===== src/rtl/alu_sequencer.sv =====
`default_nettype none
// ============================================================================
// Module      : alu_sequencer
// Description : Two-requester round-robin sequencer for a shared ALU big mux.
//               Latches the winning requester's select/operands, holds them for
//               EXEC_CYCLES cycles, captures the ALU result and pulses done.
// Revision    : 1.0 - initial release
// ============================================================================
module alu_sequencer #(
  parameter int EXEC_CYCLES = 1
) (
  input  logic       clk,
  input  logic       rst,
  input  logic       req0,
  input  logic [2:0] op0,
  input  logic [7:0] a0,
  input  logic [7:0] b0,
  input  logic       req1,
  input  logic [2:0] op1,
  input  logic [7:0] a1,
  input  logic [7:0] b1,
  input  logic [7:0] aluResult,
  output logic [2:0] aluSel,
  output logic [7:0] aluInA,
  output logic [7:0] aluInB,
  output logic [7:0] result,
  output logic       zero,
  output logic       done0,
  output logic       done1,
  output logic       busy
);

  typedef enum logic [1:0] {
    S_IDLE = 2'd0,
    S_EXEC = 2'd1,
    S_DONE = 2'd2
  } state_t;

  localparam logic [3:0] C_EXEC_LOAD = 4'(EXEC_CYCLES);

  state_t     r_state;
  state_t     w_next;
  logic [3:0] r_cnt;
  logic       r_grant;       // requester owning the operation in flight
  logic       r_last_grant;  // requester granted most recently
  logic [2:0] r_sel;
  logic [7:0] r_a;
  logic [7:0] r_b;
  logic [7:0] r_result;
  logic       r_zero;
  logic       w_any;
  logic       w_pick;
  logic       w_capture;

  // Arbitration: a lone requester wins; on a tie the one not granted last wins.
  always_comb begin
    w_any     = req0 | req1;
    w_pick    = (req0 && req1) ? ~r_last_grant : req1;
    w_capture = (r_state == S_EXEC) && (r_cnt <= 4'd1);
  end

  // Next-state logic for the IDLE -> EXEC -> DONE cycle.
  always_comb begin
    w_next = r_state;
    case (r_state)
      S_IDLE:  if (w_any) w_next = S_EXEC;
      S_EXEC:  if (w_capture) w_next = S_DONE;
      S_DONE:  w_next = S_IDLE;
      default: w_next = S_IDLE;
    endcase
  end

  // State register.
  always_ff @(posedge clk) begin
    if (rst) begin
      r_state <= S_IDLE;
    end else begin
      r_state <= w_next;
    end
  end

  // Grant, operand latch, execution counter and result capture.
  always_ff @(posedge clk) begin
    if (rst) begin
      r_cnt        <= 4'd0;
      r_grant      <= 1'b0;
      r_last_grant <= 1'b1;
      r_sel        <= 3'd0;
      r_a          <= 8'h00;
      r_b          <= 8'h00;
      r_result     <= 8'h00;
      r_zero       <= 1'b1;
    end else begin
      case (r_state)
        S_IDLE: begin
          if (w_any) begin
            r_grant      <= w_pick;
            r_last_grant <= w_pick;
            r_sel        <= w_pick ? op1 : op0;
            r_a          <= w_pick ? a1 : a0;
            r_b          <= w_pick ? b1 : b0;
            r_cnt        <= C_EXEC_LOAD;
          end
        end
        S_EXEC: begin
          if (r_cnt != 4'd0) begin
            r_cnt <= r_cnt - 4'd1;
          end
          if (w_capture) begin
            r_result <= aluResult;
            r_zero   <= (aluResult == 8'h00);
          end
        end
        default: begin
        end
      endcase
    end
  end

  // Outputs are taken straight from registered state.
  assign aluSel = r_sel;
  assign aluInA = r_a;
  assign aluInB = r_b;
  assign result = r_result;
  assign zero   = r_zero;
  assign done0  = (r_state == S_DONE) && !r_grant;
  assign done1  = (r_state == S_DONE) &&  r_grant;
  assign busy   = (r_state != S_IDLE);

endmodule
`default_nettype wire


===== config.mk =====
export PLATFORM = asap7
export DESIGN_NAME = alu_sequencer
export DESIGN_NICKNAME = d
export VERILOG_FILES = /design/src/rtl/alu_sequencer.sv
export SDC_FILE = /design/constraint.sdc
export NUM_CORES = 1
export LEC_CHECK = 0
export ABC_CLOCK_PERIOD_IN_PS = 370
export BUFFER_PORTS_ARGS = -buffer_cell BUFx2_ASAP7_75t_R
export CAP_MARGIN = 25
export CORE_ASPECT_RATIO = 1.2
export CORE_MARGIN = 1
export CORE_UTILIZATION = 30
export CORNER = WC
export DETAILED_ROUTE_END_ITERATION = 6
export PLACE_DENSITY = 0.59
export SYNTH_ARGS = -nofsm -noshare
export SYNTH_HDL_FRONTEND = slang
export SYNTH_SLANG_ARGS = --single-unit

===== constraint.sdc =====
# times in ps, capacitances in fF
create_clock -name clk -period 370 [get_ports clk]
set_clock_uncertainty 20 [all_clocks]
set_input_delay 18.5 -clock clk [delete_from_list [all_inputs] [get_ports clk]]
set_output_delay 18.5 -clock clk [all_outputs]
set_load 1 [all_outputs]

===== asap7_excerpts/config.mk =====
# Some lines of asap7/config.mk
# A value set with ?= is a default, which the design's own settings replace.
export DONT_USE_CELLS          = *x1p*_ASAP7* *xp*_ASAP7*
export DONT_USE_CELLS          += SDF* ICG*
export MIN_ROUTING_LAYER       ?= M2
export MIN_CLK_ROUTING_LAYER   ?= M4
export MAX_ROUTING_LAYER       ?= M7

===== asap7_excerpts/tech.lef =====
# Some lines of asap7/lef/asap7_tech_1x_201209.lef
LAYER M2
  TYPE ROUTING ;
  DIRECTION HORIZONTAL ;
  WIDTH 0.018 ;
  PITCH 0.045 0.036 ;
END M2
LAYER M3
  TYPE ROUTING ;
  DIRECTION VERTICAL ;
  PITCH 0.036 ;
  WIDTH 0.018 ;
END M3
LAYER M4
  TYPE ROUTING ;
  DIRECTION HORIZONTAL ;
  PITCH 0.048 ;
  WIDTH 0.024 ;
END M4
LAYER M5
  TYPE ROUTING ;
  DIRECTION VERTICAL ;
  PITCH 0.048 ;
  WIDTH 0.024 ;
END M5
LAYER M6
  TYPE ROUTING ;
  DIRECTION HORIZONTAL ;
  PITCH 0.064 ;
  WIDTH 0.032 ;
END M6
LAYER M7
  TYPE ROUTING ;
  DIRECTION VERTICAL ;
  PITCH 0.064 ;
  WIDTH 0.032 ;
  TYPE ROUTING ;
  DIRECTION VERTICAL ;
END M7
# Some lines of asap7/lef/asap7sc7p5t_28_R_1x_220121a.lef
SITE asap7sc7p5t
  CLASS CORE ;
  SIZE 0.054 BY 0.270 ;
END asap7sc7p5t

===== asap7_excerpts/setRC.tcl =====
# Some lines of asap7/setRC.tcl
# kohm/um and fF/um, for estimates until the routed wires are extracted.
set_layer_rc -layer M2 -resistance 4.62311E-02 -capacitance 1.84542E-01
set_layer_rc -layer M3 -resistance 3.63251E-02 -capacitance 1.53955E-01
set_layer_rc -layer M4 -resistance 2.03083E-02 -capacitance 1.89434E-01
set_layer_rc -layer M5 -resistance 1.93005E-02 -capacitance 1.71593E-01
set_layer_rc -layer M6 -resistance 1.18619E-02 -capacitance 1.76146E-01
set_layer_rc -layer M7 -resistance 1.25311E-02 -capacitance 1.47030E-01
set_wire_rc -signal -resistance 3.23151E-02 -capacitance 1.73323E-01
set_wire_rc -clock -resistance 5.13971E-02 -capacitance 1.44549E-01

===== asap7_excerpts/cells.lib =====
/* An excerpt, not the whole library; the values are those that the flow read. Cells: for some kinds
   of gate, the type with the most instances after synthesis of run 1. Some cells of the worst setup
   path after layout of run 1 are included. Delay tables are given for some arcs of that path, cut
   to the rows and columns near its slews and loads. Of an arc's conditions, only those that set its
   delay on the path are kept. Further tables are examples, with their first few index points only.
   All files have the units and conditions of the first. Other cells, attributes and tables are
   omitted. */
/* asap7/lib/NLDM/asap7sc7p5t_AO_RVT_SS_nldm_211120.lib.gz */
library (asap7sc7p5t_AO_RVT_SS_nldm_211120) {
  delay_model : table_lookup;
  capacitive_load_unit (1,ff);
  leakage_power_unit : "1pW";
  time_unit : "1ps";
  voltage_unit : "1V";
  nom_temperature : 100;
  nom_voltage : 0.63;
  operating_conditions (PVT_0P63V_100C) {
    process : 1;
    temperature : 100;
    voltage : 0.63;
  }
  power_lut_template (power_template_7x7_x1) {
    variable_1 : input_transition_time;
    variable_2 : total_output_net_capacitance;
  }
  cell (AOI21x1_ASAP7_75t_R) {
    area : 0.11664;
    leakage_power () {
      value : 1808.77;
    }
    pin (Y) {
      direction : output;
      function : "(!A1 * !B) + (!A2 * !B)";
      internal_power () {
        related_pin : "B";
        when : "(!A1 * !A2)";
        rise_power (power_template_7x7_x1) {
          index_1 ("5, 10, 20");
          index_2 ("0.36, 0.72");
          values ( \
            "0.200652, 0.203109", \
            "0.197194, 0.198497", \
            "0.193203, 0.194486" \
          );
        }
      }
    }
    pin (A1) {
      direction : input;
      capacitance : 1.02945;
    }
    pin (A2) {
      direction : input;
      capacitance : 0.885352;
    }
    pin (B) {
      direction : input;
      capacitance : 1.06635;
    }
  }
}
/* asap7/lib/NLDM/asap7sc7p5t_INVBUF_RVT_SS_nldm_220122.lib.gz */
library (asap7sc7p5t_INVBUF_RVT_SS_nldm_211120) {
  lu_table_template (delay_template_7x7_x1) {
    variable_1 : input_net_transition;
    variable_2 : total_output_net_capacitance;
  }
  cell (BUFx6f_ASAP7_75t_R) {
    area : 0.1458;
    pin (Y) {
      direction : output;
      function : "A";
      timing () {
        related_pin : "A";
        timing_sense : positive_unate;
        timing_type : combinational;
        cell_fall (delay_template_7x7_x1) {
          index_1 ("20, 40, 80");
          index_2 ("11.52, 23.04, 46.08");
          values ( \
            "37.8381, 47.8333, 66.8814", \
            "44.7122, 54.6717, 73.7153", \
            "55.4354, 65.6246, 84.6795" \
          );
        }
      }
    }
    pin (A) {
      direction : input;
      capacitance : 1.11924;
    }
  }
  cell (INVx1_ASAP7_75t_R) {
    area : 0.04374;
    leakage_power () {
      value : 707.158;
    }
    pin (Y) {
      direction : output;
      function : "!A";
    }
    pin (A) {
      direction : input;
      capacitance : 0.578766;
    }
  }
}
/* asap7/lib/NLDM/asap7sc7p5t_OA_RVT_SS_nldm_211120.lib.gz */
library (asap7sc7p5t_OA_RVT_SS_nldm_211120) {
  lu_table_template (delay_template_7x7_x1) {
    variable_1 : input_net_transition;
    variable_2 : total_output_net_capacitance;
  }
  cell (OA211x2_ASAP7_75t_R) {
    area : 0.11664;
    pin (Y) {
      direction : output;
      function : "(A1 * B * C) + (A2 * B * C)";
      timing () {
        related_pin : "B";
        timing_sense : positive_unate;
        timing_type : combinational;
        when : "(A1 * !A2 * C)";
        cell_fall (delay_template_7x7_x1) {
          index_1 ("40, 80");
          index_2 ("1.44, 2.88");
          values ( \
            "64.431, 70.8505", \
            "79.6547, 86.0383" \
          );
        }
      }
    }
    pin (A1) {
      direction : input;
      capacitance : 0.452518;
    }
    pin (A2) {
      direction : input;
      capacitance : 0.481403;
    }
    pin (B) {
      direction : input;
      capacitance : 0.364942;
    }
    pin (C) {
      direction : input;
      capacitance : 0.375156;
    }
  }
  cell (OA22x2_ASAP7_75t_R) {
    area : 0.1458;
    pin (Y) {
      direction : output;
      function : "(A1 * B1) + (A1 * B2) + (A2 * B1) + (A2 * B2)";
      timing () {
        related_pin : "A2";
        timing_sense : positive_unate;
        timing_type : combinational;
        when : "(!A1 * B1 * !B2)";
        cell_fall (delay_template_7x7_x1) {
          index_1 ("40, 80, 160");
          index_2 ("1.44, 2.88");
          values ( \
            "47.965, 53.4953", \
            "58.6709, 64.43", \
            "72.9414, 79.0067" \
          );
        }
      }
    }
    pin (A1) {
      direction : input;
      capacitance : 0.505509;
    }
    pin (A2) {
      direction : input;
      capacitance : 0.543659;
    }
    pin (B1) {
      direction : input;
      capacitance : 0.46075;
    }
    pin (B2) {
      direction : input;
      capacitance : 0.51334;
    }
  }
}
/* asap7/lib/NLDM/asap7sc7p5t_SEQ_RVT_SS_nldm_220123.lib */
library (asap7sc7p5t_SEQ_RVT_SS_nldm_220123) {
  lu_table_template (delay_template_7x7) {
    variable_1 : input_net_transition;
    variable_2 : total_output_net_capacitance;
  }
  power_lut_template (passive_power_template_7x1) {
    variable_1 : input_transition_time;
  }
  cell (DFFHQNx1_ASAP7_75t_R) {
    area : 0.2916;
    leakage_power () {
      value : 3148.24;
    }
    pin (QN) {
      direction : output;
      function : "IQN";
      timing () {
        related_pin : "CLK";
        timing_sense : non_unate;
        timing_type : rising_edge;
        cell_fall (delay_template_7x7) {
          index_1 ("20, 40, 80");
          index_2 ("2.88, 5.76");
          values ( \
            "95.7604, 114.813", \
            "102.591, 121.647", \
            "113.216, 132.27" \
          );
        }
      }
    }
    pin (CLK) {
      direction : input;
      capacitance : 0.446638;
      internal_power () {
        when : "(!D * !QN)";
        fall_power (passive_power_template_7x1) {
          index_1 ("5, 10");
          values ( \
            "0.451302, 0.449199" \
          );
        }
      }
    }
    pin (D) {
      direction : input;
      capacitance : 0.524726;
    }
    ff (IQN,IQNN) {
      clocked_on : "CLK";
      next_state : "!D";
    }
  }
}
/* asap7/lib/NLDM/asap7sc7p5t_SIMPLE_RVT_SS_nldm_211120.lib.gz */
library (asap7sc7p5t_SIMPLE_RVT_SS_nldm_211120) {
  lu_table_template (delay_template_7x7_x1) {
    variable_1 : input_net_transition;
    variable_2 : total_output_net_capacitance;
  }
  cell (NOR2x1_ASAP7_75t_R) {
    area : 0.08748;
    pin (Y) {
      direction : output;
      function : "(!A * !B)";
      timing () {
        related_pin : "B";
        timing_sense : negative_unate;
        timing_type : combinational;
        cell_rise (delay_template_7x7_x1) {
          index_1 ("10, 20, 40");
          index_2 ("0.72, 1.44");
          values ( \
            "13.4956, 18.2622", \
            "16.5138, 21.2471", \
            "20.4932, 26.8619" \
          );
        }
      }
    }
    pin (A) {
      direction : input;
      capacitance : 0.940205;
    }
    pin (B) {
      direction : input;
      capacitance : 0.955654;
    }
  }
}

==> The excerpt's cells in the synthesized netlist of run 1 <==
{ "synth_cell_usage": {"columns": ["cell", "count", "area_um2"], "rows": [
  ["AOI21x1", 41, 4.782],
  ["DFFHQNx1", 36, 10.498],
  ["INVx1", 35, 1.531],
  ["OA211x2", 28, 3.266],
  ["BUFx6f", 9, 1.312],
  ["NOR2x1", 4, 0.350],
  ["OA22x2", 1, 0.146],
  ["types not in the excerpt (15)", 71, 6.474],
  ["all cells", 225, 28.358]
]} }

==> Cell delays on the worst setup path of the routed design of run 1 <==
Loads are pin plus wire capacitance. Wire resistance can move a delay away from a plain table lookup.
{ "layout_path_start": {"path_type": "register to register", "launch_clk_at_ps": 77.6} }
{ "layout_arcs": {"columns": ["cell", "arc", "edges", "wire_delay_in_ps", "input_transition_ps", "fanout", "output_load_fF", "arc_delay_ps", "out_arrival_ps"], "rows": [
  ["DFFHQNx1", "CLK -> QN", "rise -> fall", 0.0, 51.9, 7, 5.01, 119.7, 197.3],
  ["OA211x2", "B -> Y", "fall -> fall", 0.3, 77.9, 3, 2.60, 83.9, 281.4],
  ["BUFx6f", "A -> Y", "fall -> fall", 0.3, 30.5, 17, 19.32, 46.9, 328.6],
  ["OA22x2", "A2 -> Y", "fall -> fall", 1.1, 42.9, 1, 0.99, 47.0, 376.7],
  ["NOR2x1", "B -> Y", "fall -> rise", 0.0, 16.9, 1, 0.61, 14.9, 391.6]
]} }
{ "layout_capture": {"t_arrival_ps": 391.6, "required_ps": 409.0, "slack_ps": 17.4} }

==> results of run 1 <==
[sequential cells by signal, indices dropped and copies added (netlist names)]
register	flops
aluSel	3
r_cnt	4
r_last_grant	1
zero	1
aluInB	8
aluInA	8
r_grant	1
result	8
r_state	2
[cells in the mapped netlist]
cell type  number
BUFx6f          9
AOI21x1        41
NOR2x1          4
AND3x2          1
OA21x2          2
DFFHQNx1       36
OA211x2        28
AND2x2          4
INVx2           1
BUFx3           3
OAI21x1         3
OR4x1           2
AO21x1         23
BUFx2          13
AOI211x1        1
OA22x2          1
NAND2x1        10
NAND3x2         1
AND3x1          2
INVx1          35
OR3x1           4
OR5x1           1
[repair_timing]
item                                    4_1_cts  5_1_grt
endpoints found under the setup margin        0       18
hold buffers                                 74        0
hold endpoints to repair                     28        0
gates resized for setup                       0        1
[layer usage]
metal	global-route usage, %	vias up	wire length [um]
M7	0	-	0
M2	12.0	1324	252
M3	12.4	142	335
M5	3.34	0	50
M1	-	1052	-
M4	2.73	60	61
M6	0	0	0
[worst paths after layout]
path               from        end  slack, ps
max reg2reg  r_state[0]    r_grant         17
min                 rst  aluInA[3]          5
max          r_state[0]    r_grant         17
min reg2reg    r_cnt[0]   r_cnt[0]         65
[metrics by stage]
| step | util [%] | std cells | worst slack, ps | hold WS (ps) | power, W |
|---|---|---|---|---|---|
| final | 44.3 | 451 | 17.4 | 4.76 | 0.000245 |
| after global routing | 44.3 | 451 | 3.50 | 4.55 | 0.000255 |
| after CTS | 44.1 | 450 | 11.4 | 5.09 | 0.000245 |
| after detailed placement | 37.5 | 368 | 17.6 | 39.0 | 0.000182 |
| after global placement | 37.5 | 368 | 20.4 | 38.7 | 0.000182 |
| after floorplan | - | 225 | 5.51 | 10.7 | 0.000166 |
[cell type report]
class	instances	area share [%]
clock buffers	7	1.56
clock inverters	1	0.178
inverters	36	3.87
multi-input cells	129	33.9
flip-flops and latches	36	25.6
well taps	78	5.54
repair buffers	164	29.3
[cells by family after synthesis]
logic type | Yosys count
compound gates | 99
flops | 36
buf+inv | 61
simple gates | 29
[power by group]
part / internal, W / switching, W
Combinational: 0.0000428 / 0.0000382
Sequential: 0.000104 / 0.00000601
Clock: 0.0000226 / 0.0000312
[worst register-to-register path, stage delays in order, from the launching register on]
cell and delay (ps):
DFFHQNx1 120, OA211x2 84, BUFx6f 47, OA22x2 48, NOR2x1 15
==> results.py, run 1 <==
metrics = {
    "floorplan": {
        "die_h_um": 12.7,
        "die_area_um2": 138,
        "start_util_pct": 30.6,
        "die_w_um": 10.9,
        "pin_count": 81,
        "rows": 39,
        "core_um2": 92.7,
    },
    "cts": {
        "clk_pin_slew_worst_paths_ps": 56,
        "ctsLongestPathBuffers": 2,
        "post-cts-setup-buffers": 0,
        "cts_tree": "done",
        "insertion_delay_ps": 79,
        "cts_made_buffers": 5,
        "cts_max_level": 2,
        "clockRootBuffer": "BUFx2",
        "clock_sinks": 36,
    },
    "cells_and_area": {
        "syn_to_final_growth_pct": 44.7,
        "design_area_um2": 41.0,
        "seqCellArea_um2": 10.5,
        "layout_common_cells": "168 x BUFx2, 41 x AOI21x1, 36 x DFFHQNx1",
        "nets": 422,
        "multiInputGateArea_um2": 13.9,
        "drive_gt1_share_pct": 56.3,
        "n_antenna_cell": 0,
        "layout_commonest_cell": "BUFx2",
        "fillers": 514,
    },
    "timing": {
        "fin_crit_sh_pct": 95.3,
        "fin_tns_setup_ps": 0,
        "rsz0062_at_grt": "false",
        "hold_violations": 0,
        "max_freq_mhz": 2840,
        "worst_slew_pin_slew_ps": 139,
        "slew_violations": 0,
        "max-slew-margin-rel_pct": 56.7,
        "finalSetupViolCount": 0,
        "finalWorstPathRequiredPeriod_ps": 353,
    },
    "job": {
        "maxCapViolCount": 0,
    },
    "logic_synthesis": {
        "synth-simple-area-share_pct": 9.92,
        "syn_inst": 225,
        "synth_comb_area_leader": "compound AO/OA/AOI/OAI gates",
        "synth_area_leaders": "DFFHQNx1 37%, AOI21x1 17%, OA211x2 12%",
        "yosysUniqueCellTypes": 22,
        "synth_nets": 275,
        "syn_area_per_cell_um2": 0.126,
        "yosys.area_share.xor_xnor_pct": 0,
        "synth_warnings": 1,
        "synth_compound_gate_area_share_pct": 38.6,
        "synth_top_area_share_pct": 37.0,
        "synth_seq_cells": 36,
        "synth_seq_area_share_pct": 37.0,
        "syn_area_um2": 28.4,
        "synth_area_leader_cell": "DFFHQNx1",
        "synth_fa_ha_area_share_pct": 0,
    },
    "setup_path": {
        "timing.critical_path.cells": "OA211x2 > BUFx6f > OA22x2 > NOR2x1",
        "reg2reg_depth": 4,
        "critical_path.top_delay_family": "compound AO/OA/AOI/OAI gates",
        "cp.arrival_ps": 392,
        "crit_slowest_cell": "DFFHQNx1",
        "cp_slowest_stage_delay_ps": 120,
        "cp_num_cells": 4,
        "end_kind": "flip-flop",
        "path_max_fanout": 17,
        "cp-start-kind": "flip-flop",
        "critical_path_buf_inv_count": 1,
        "critPathRequiredTime_ps": 409,
        "worst-setup-path-type": "flip-flop to flip-flop",
    },
    "grt": {
        "grt_usage_pct": 6.20,
        "grt_pass1_vias": 2636,
        "grt_pass1_wl_mm": 1.11,
        "grt_max_degree": 21,
        "grt_overflow": 0,
    },
    "routing": {
        "routed_wl_um": 700,
        "route.detailed.drc": 0,
        "dr.pass1.iters": 4,
        "wl_per_cell_um": 1.55,
        "via_per_inst": 5.72,
        "ant_nets": 0,
        "num_vias": 2578,
        "drt-initial-drc-count": 57,
    },
    "place": {
        "io_buffer_count": 80,
        "gp_congestion": 0.534,
        "hpwlAfterDp_um": 488,
        "post_dp_cell_area_um2": 34.8,
    },
    "outcome": {
        "outcome": "complete, no violations",
    },
    "hold_path": {
        "whs_path_depth": 4,
        "min_path_type": "input port to flip-flop",
    },
    "power": {
        "p_per_area_nw_per_um2": 5970,
        "p_leak_nw": 469,
        "ir_drop_mv": 1.83,
    },
}
(Power assumes the default switching activity.)
==> run 2, diff against run 1 <==
- BUFFER_PORTS_ARGS: -buffer_cell BUFx2_ASAP7_75t_R -> default
- CORE_UTILIZATION: 30 -> 56
- DONT_BUFFER_PORTS: default -> 1
- GPL_TIMING_DRIVEN: default -> 0
- PLACE_DENSITY: 0.59 -> 0.8
==> run 2 against run 1 <==
Critical endpoint is now r_last_grant. Total power shrank 0.40%. Sequential share of layout area grew 1.6 points. Design area shrank 6.0%. Via count shrank 5.9%. Sequential power is essentially flat. Die area shrank 40%. Final cell count shrank 13%. Combinational power grew 1%. Non-clock buffer count shrank 34. Routed wire length shrank 2.0%. Critical path type unchanged. Register-to-register slack lost 7 ps.
==> results.py, run 2 (same netlist as run 1, synthesis figures left out) <==
metrics = {
    "outcome": {
        "outcome": "complete, no violations",
    },
    "hold_path": {
        "hold_end": "r_cnt[3]",
        "holdCritStartpoint": "req0",
        "whs_path_depth": 4,
        "min_path_type": "input port to flip-flop",
    },
    "routing": {
        "num_vias": 2425,
        "drt-initial-drc-count": 45,
        "route.detailed.drc": 0,
        "routedLengthm2_um": 202,
        "m4_length_um": 71,
        "wl_per_cell_um": 1.74,
        "routed_wl_um": 686,
        "via_per_inst": 6.15,
        "ant_nets": 0,
        "wl_m3_um": 352,
        "dr.pass1.iters": 4,
    },
    "power": {
        "p_per_area_nw_per_um2": 6330,
        "ir_drop_mv": 2.10,
        "p_leak_nw": 469,
    },
    "cells_and_area": {
        "syn_to_final_growth_pct": 36.0,
        "layout_common_cells": "117 x BUFx2, 41 x AOI21x1, 36 x DFFHQNx1",
        "nets": 387,
        "design_area_um2": 38.6,
        "layout_commonest_cell": "BUFx2",
        "final_util_pct": 79.4,
        "fin_cells": 394,
        "drive_gt1_share_pct": 52.1,
        "n_antenna_cell": 0,
    },
    "setup_path": {
        "cp-start-kind": "flip-flop",
        "critical_path.top_delay_family": "compound AO/OA/AOI/OAI gates",
        "cp.arrival_ps": 395,
        "reg2reg_depth": 5,
        "end_kind": "flip-flop",
        "critPathRequiredTime_ps": 405,
        "cp_slowest_stage_delay_ps": 107,
        "r2r_end": "r_last_grant",
        "critical_path_buf_inv_count": 2,
        "rrSetupSlack_ps": 10,
        "crit_slowest_cell": "DFFHQNx1",
        "cpMostUsedCell": "BUFx3",
        "reg2reg_from": "r_state[0]",
        "timing.critical_path.cells": "OA211x2 > BUFx3 > BUFx3 > OA21x2 > OAI21x1",
        "path_max_fanout": 10,
        "worst-setup-path-type": "flip-flop to flip-flop",
    },
    "grt": {
        "grt_usage_pct": 10.3,
        "grt_overflow": 0,
        "grt_pass1_wl_mm": 1.07,
        "grt_max_degree": 12,
        "grt_pass1_vias": 2513,
    },
    "place": {
        "hpwlAfterDp_um": 410,
        "io_buffer_count": 0,
        "gp_congestion": 0.521,
        "dp.cells": 281,
        "post_dp_cell_area_um2": 30.0,
        "dp_slack_ps": -8.20,
    },
    "timing": {
        "finalWorstPathRequiredPeriod_ps": 360,
        "max_freq_mhz": 2780,
        "setup_slack_ps": 9.98,
        "max-slew-margin-rel_pct": 68.2,
        "rsz0062_at_grt": "false",
        "finalSetupViolCount": 0,
        "worst_slew_pin_slew_ps": 102,
        "slew_violations": 0,
        "fin_crit_sh_pct": 97.3,
        "hold_violations": 0,
        "fin_tns_setup_ps": 0,
    },
    "floorplan": {
        "rows": 28,
        "pin_count": 81,
        "die_h_um": 9.80,
        "die_area_um2": 83.2,
        "start_util_pct": 58.4,
        "die_w_um": 8.50,
        "core_um2": 48.6,
    },
    "cts": {
        "cts_max_level": 2,
        "cts_made_buffers": 5,
        "ctsLongestPathBuffers": 2,
        "clockRootBuffer": "BUFx2",
        "clk_pin_slew_worst_paths_ps": 53,
        "cts_tree": "done",
        "clock_sinks": 36,
        "insertion_delay_ps": 79,
    },
    "job": {
        "maxCapViolCount": 0,
    },
}
==> run 2: changes by cell type in the layout (fill, tap and decap cells not counted) <==
cell,change
BUFx6f,+10
OAI21x1,-1
AND2x2,+1
BUFx2,-51
AND2x4,-1
BUFx3,+7
==> run 2: area by class of cell <==
| cell class | count | area [um2] |
|---|---|---|
| multi-input combinational | 128 | 13.7 |
| sequential | 36 | 10.5 |
| fill | 231 | 10.0 |
| timing repair buffer | 105 | 7.83 |
| buffer | 25 | 2.57 |
| tap | 56 | 1.63 |
| inverter | 36 | 1.59 |
| clock buffer | 7 | 0.642 |
| clock inverter | 1 | 0.0729 |
==> run 2: worst max-delay path by stage <==
| stage | from | endpoint | slack [ps] | cells after the start |
|---|---|---|---|---|
| finish | r_state[0] | r_last_grant | 10 | 5 |
| global route | r_state[1] | aluInB[0] | 0.2 | 7 |
| CTS | r_state[1] | aluInB[2] | 5 | 7 |
| detailed placement | r_state[1] | r_last_grant | -8 | 5 |
| global placement | r_state[1] | r_last_grant | -5 | 5 |
| floorplan | r_state[1] | r_last_grant | 6 | 5 |
==> run 2: power by group <==
part / total, W / internal (W) / switching, W
Clock: 0.0000524 / 0.0000226 / 0.0000298
Sequential: 0.000110 / 0.000104 / 0.00000568
Combinational: 0.0000822 / 0.0000432 / 0.0000386
==> run 2: what timing repair did <==
action / in CTS / in global routing
setup endpoints to repair: 10 / 26
hold buffers: 97 / 0
endpoints found under the hold margin: 31 / 0
setup buffers: 3 / 5
gates resized for setup: 0 / 3
gates cloned: 0 / 0
==> run 2: worst reg2reg max path, stage by stage (launching register included) <==
cell and delay, ps:
DFFHQNx1 107, OA211x2 69, BUFx3 33, BUFx3 48
OA21x2 49, OAI21x1 12
==> run 2: metrics by stage <==
step                hold slack (ps)  power (W)
detailed placement             11.6   0.000171
floorplan                      10.7   0.000166
CTS                            7.99   0.000241
global placement               11.0   0.000171
global route                   6.46   0.000252
finish                         9.20   0.000244
==> run 2: metal layers <==
layer / GRT usage (%) / vias to the layer above / part of all wire [%]
M1: - / 980 / -
M2: 18.6 / 1236 / 29
M3: 21.9 / 150 / 51
M4: 3.99 / 59 / 10
M5: 5.63 / 0 / 8.6
M6: 0 / 0 / 0
M7: 0 / - / 0
==> run 3, diff against run 2 <==
- HOLD_SLACK_MARGIN: default -> 10.0
==> run 3 against run 2 <==
Non-clock buffer count is 7 higher. Total power increased by 0.72%. Core utilization rose by 1.1 points. Clock-buffer cell count unchanged. Global-route usage barely moved. Setup slack got worse by 0.26 ps. Critical path depth stayed put.
==> results.py, run 3 (same netlist as run 1, synthesis figures left out) <==
metrics = {
    "outcome": {
        "outcome": "complete, no violations",
    },
    "routing": {
        "routed_wl_um": 701,
        "m4_length_um": 72,
        "ant_nets": 0,
        "num_vias": 2476,
        "wl_m3_um": 361,
        "route.detailed.drc": 0,
        "wl_per_cell_um": 1.75,
        "dr.pass1.iters": 4,
        "drt-initial-drc-count": 62,
        "routedLengthm2_um": 203,
        "via_per_inst": 6.17,
    },
    "grt": {
        "grt_pass1_wl_mm": 1.07,
        "grt_overflow": 0,
        "grt_pass1_vias": 2516,
        "grt_usage_pct": 10.3,
        "grt_max_degree": 12,
    },
    "cts": {
        "cts_made_buffers": 5,
        "insertion_delay_ps": 79,
        "clk_pin_slew_worst_paths_ps": 54,
        "ctsLongestPathBuffers": 2,
        "clock_sinks": 36,
        "clockRootBuffer": "BUFx2",
        "cts_max_level": 2,
        "cts_tree": "done",
    },
    "timing": {
        "rsz0062_at_grt": "false",
        "finalWorstPathRequiredPeriod_ps": 360,
        "finalSetupViolCount": 0,
        "slew_violations": 0,
        "fin_tns_setup_ps": 0,
        "max_freq_mhz": 2780,
        "max-slew-margin-rel_pct": 66.1,
        "worst_slew_pin_slew_ps": 109,
        "hold_violations": 0,
        "fin_crit_sh_pct": 97.4,
        "holdWs_ps": 16.1,
    },
    "cells_and_area": {
        "layout_commonest_cell": "BUFx2",
        "layout_common_cells": "124 x BUFx2, 41 x AOI21x1, 36 x DFFHQNx1",
        "drive_gt1_share_pct": 53.0,
        "fillers": 231,
        "n_antenna_cell": 0,
        "nets": 394,
        "fin_cells": 401,
        "syn_to_final_growth_pct": 37.8,
    },
    "setup_path": {
        "timing.critical_path.cells": "OA211x2 > BUFx3 > BUFx3 > OA21x2 > OAI21x1",
        "crit_slowest_cell": "DFFHQNx1",
        "path_max_fanout": 10,
        "cp.arrival_ps": 396,
        "end_kind": "flip-flop",
        "critical_path_buf_inv_count": 2,
        "cp_slowest_stage_delay_ps": 107,
        "critPathRequiredTime_ps": 405,
        "cpMostUsedCell": "BUFx3",
        "rrSetupSlack_ps": 10,
        "critical_path.top_delay_family": "compound AO/OA/AOI/OAI gates",
        "worst-setup-path-type": "flip-flop to flip-flop",
        "cp-start-kind": "flip-flop",
    },
    "place": {
        "gp_congestion": 0.521,
        "dp.cells": 281,
        "hpwlAfterDp_um": 410,
        "io_buffer_count": 0,
    },
    "floorplan": {
        "die_w_um": 8.50,
        "die_h_um": 9.80,
        "rows": 28,
        "core_um2": 48.6,
        "start_util_pct": 58.4,
        "die_area_um2": 83.2,
        "pin_count": 81,
    },
    "power": {
        "ir_drop_mv": 2.11,
        "p_leak_nw": 476,
        "p_per_area_nw_per_um2": 6290,
    },
    "hold_path": {
        "min_path_type": "input port to flip-flop",
    },
    "job": {
        "maxCapViolCount": 0,
    },
}
run 3: cell types whose count changed in the layout (fill, tap and decap cells not counted):
cell	delta
BUFx2	+7
run 3: where the power goes:
group / internal (W) / switching [W]
Clock: 0.0000226 / 0.0000302
Combinational: 0.0000441 / 0.0000391
Sequential: 0.000104 / 0.00000569
run 3: final timing paths:
kind	start	end	cells after the start
min reg2reg	r_cnt[0]	r_cnt[0]	1
min	a1[7]	aluInA[7]	5
max	r_state[0]	r_last_grant	5
max reg2reg	r_state[0]	r_last_grant	5
run 3: repair_timing:
item,CTS,global route
setup endpoints to repair,10,26
hold buffers,99,5
setup buffers,3,5
resized for setup,0,3
hold endpoints to repair,35,5
run 3: metal layers:
metal  vias up  GRT usage [%]  share of wire (%)
M1         994              -                  -
M2        1264           18.6                 29
M3         157           21.9                 51
M4          61           3.99                 10
M5           0           5.63                9.3
M6           0              0                  0
M7           -              0                  0
run 3: final cells by class:
type	instances	area, um2	area share [%]
Clock inverter	1	0.0729	0.186
Multi-Input combinational cell	128	13.7	35.2
Inverter	36	1.59	4.07
Buffer	25	2.57	6.56
Sequential cell	36	10.5	26.9
Tap cell	56	1.63	4.18
Timing Repair Buffer	112	8.34	21.3
Clock buffer	7	0.642	1.64
run 3: worst reg2reg max path, stage by stage (launching register included):
cell and delay (ps):
DFFHQNx1 107, OA211x2 69, BUFx3 33, BUFx3 48
OA21x2 49, OAI21x1 12
run 3: metrics by stage:
step,util (%),instance area (um2),setup slack (ps),total power (W)
global placement,61.7,30.0,-5.25,0.000171
global route,80.5,39.1,0.164,0.000253
CTS,78.5,38.2,5.16,0.000242
finish,80.5,39.1,9.72,0.000246
detailed placement,61.7,30.0,-8.20,0.000171
floorplan,-,28.4,5.51,0.000166
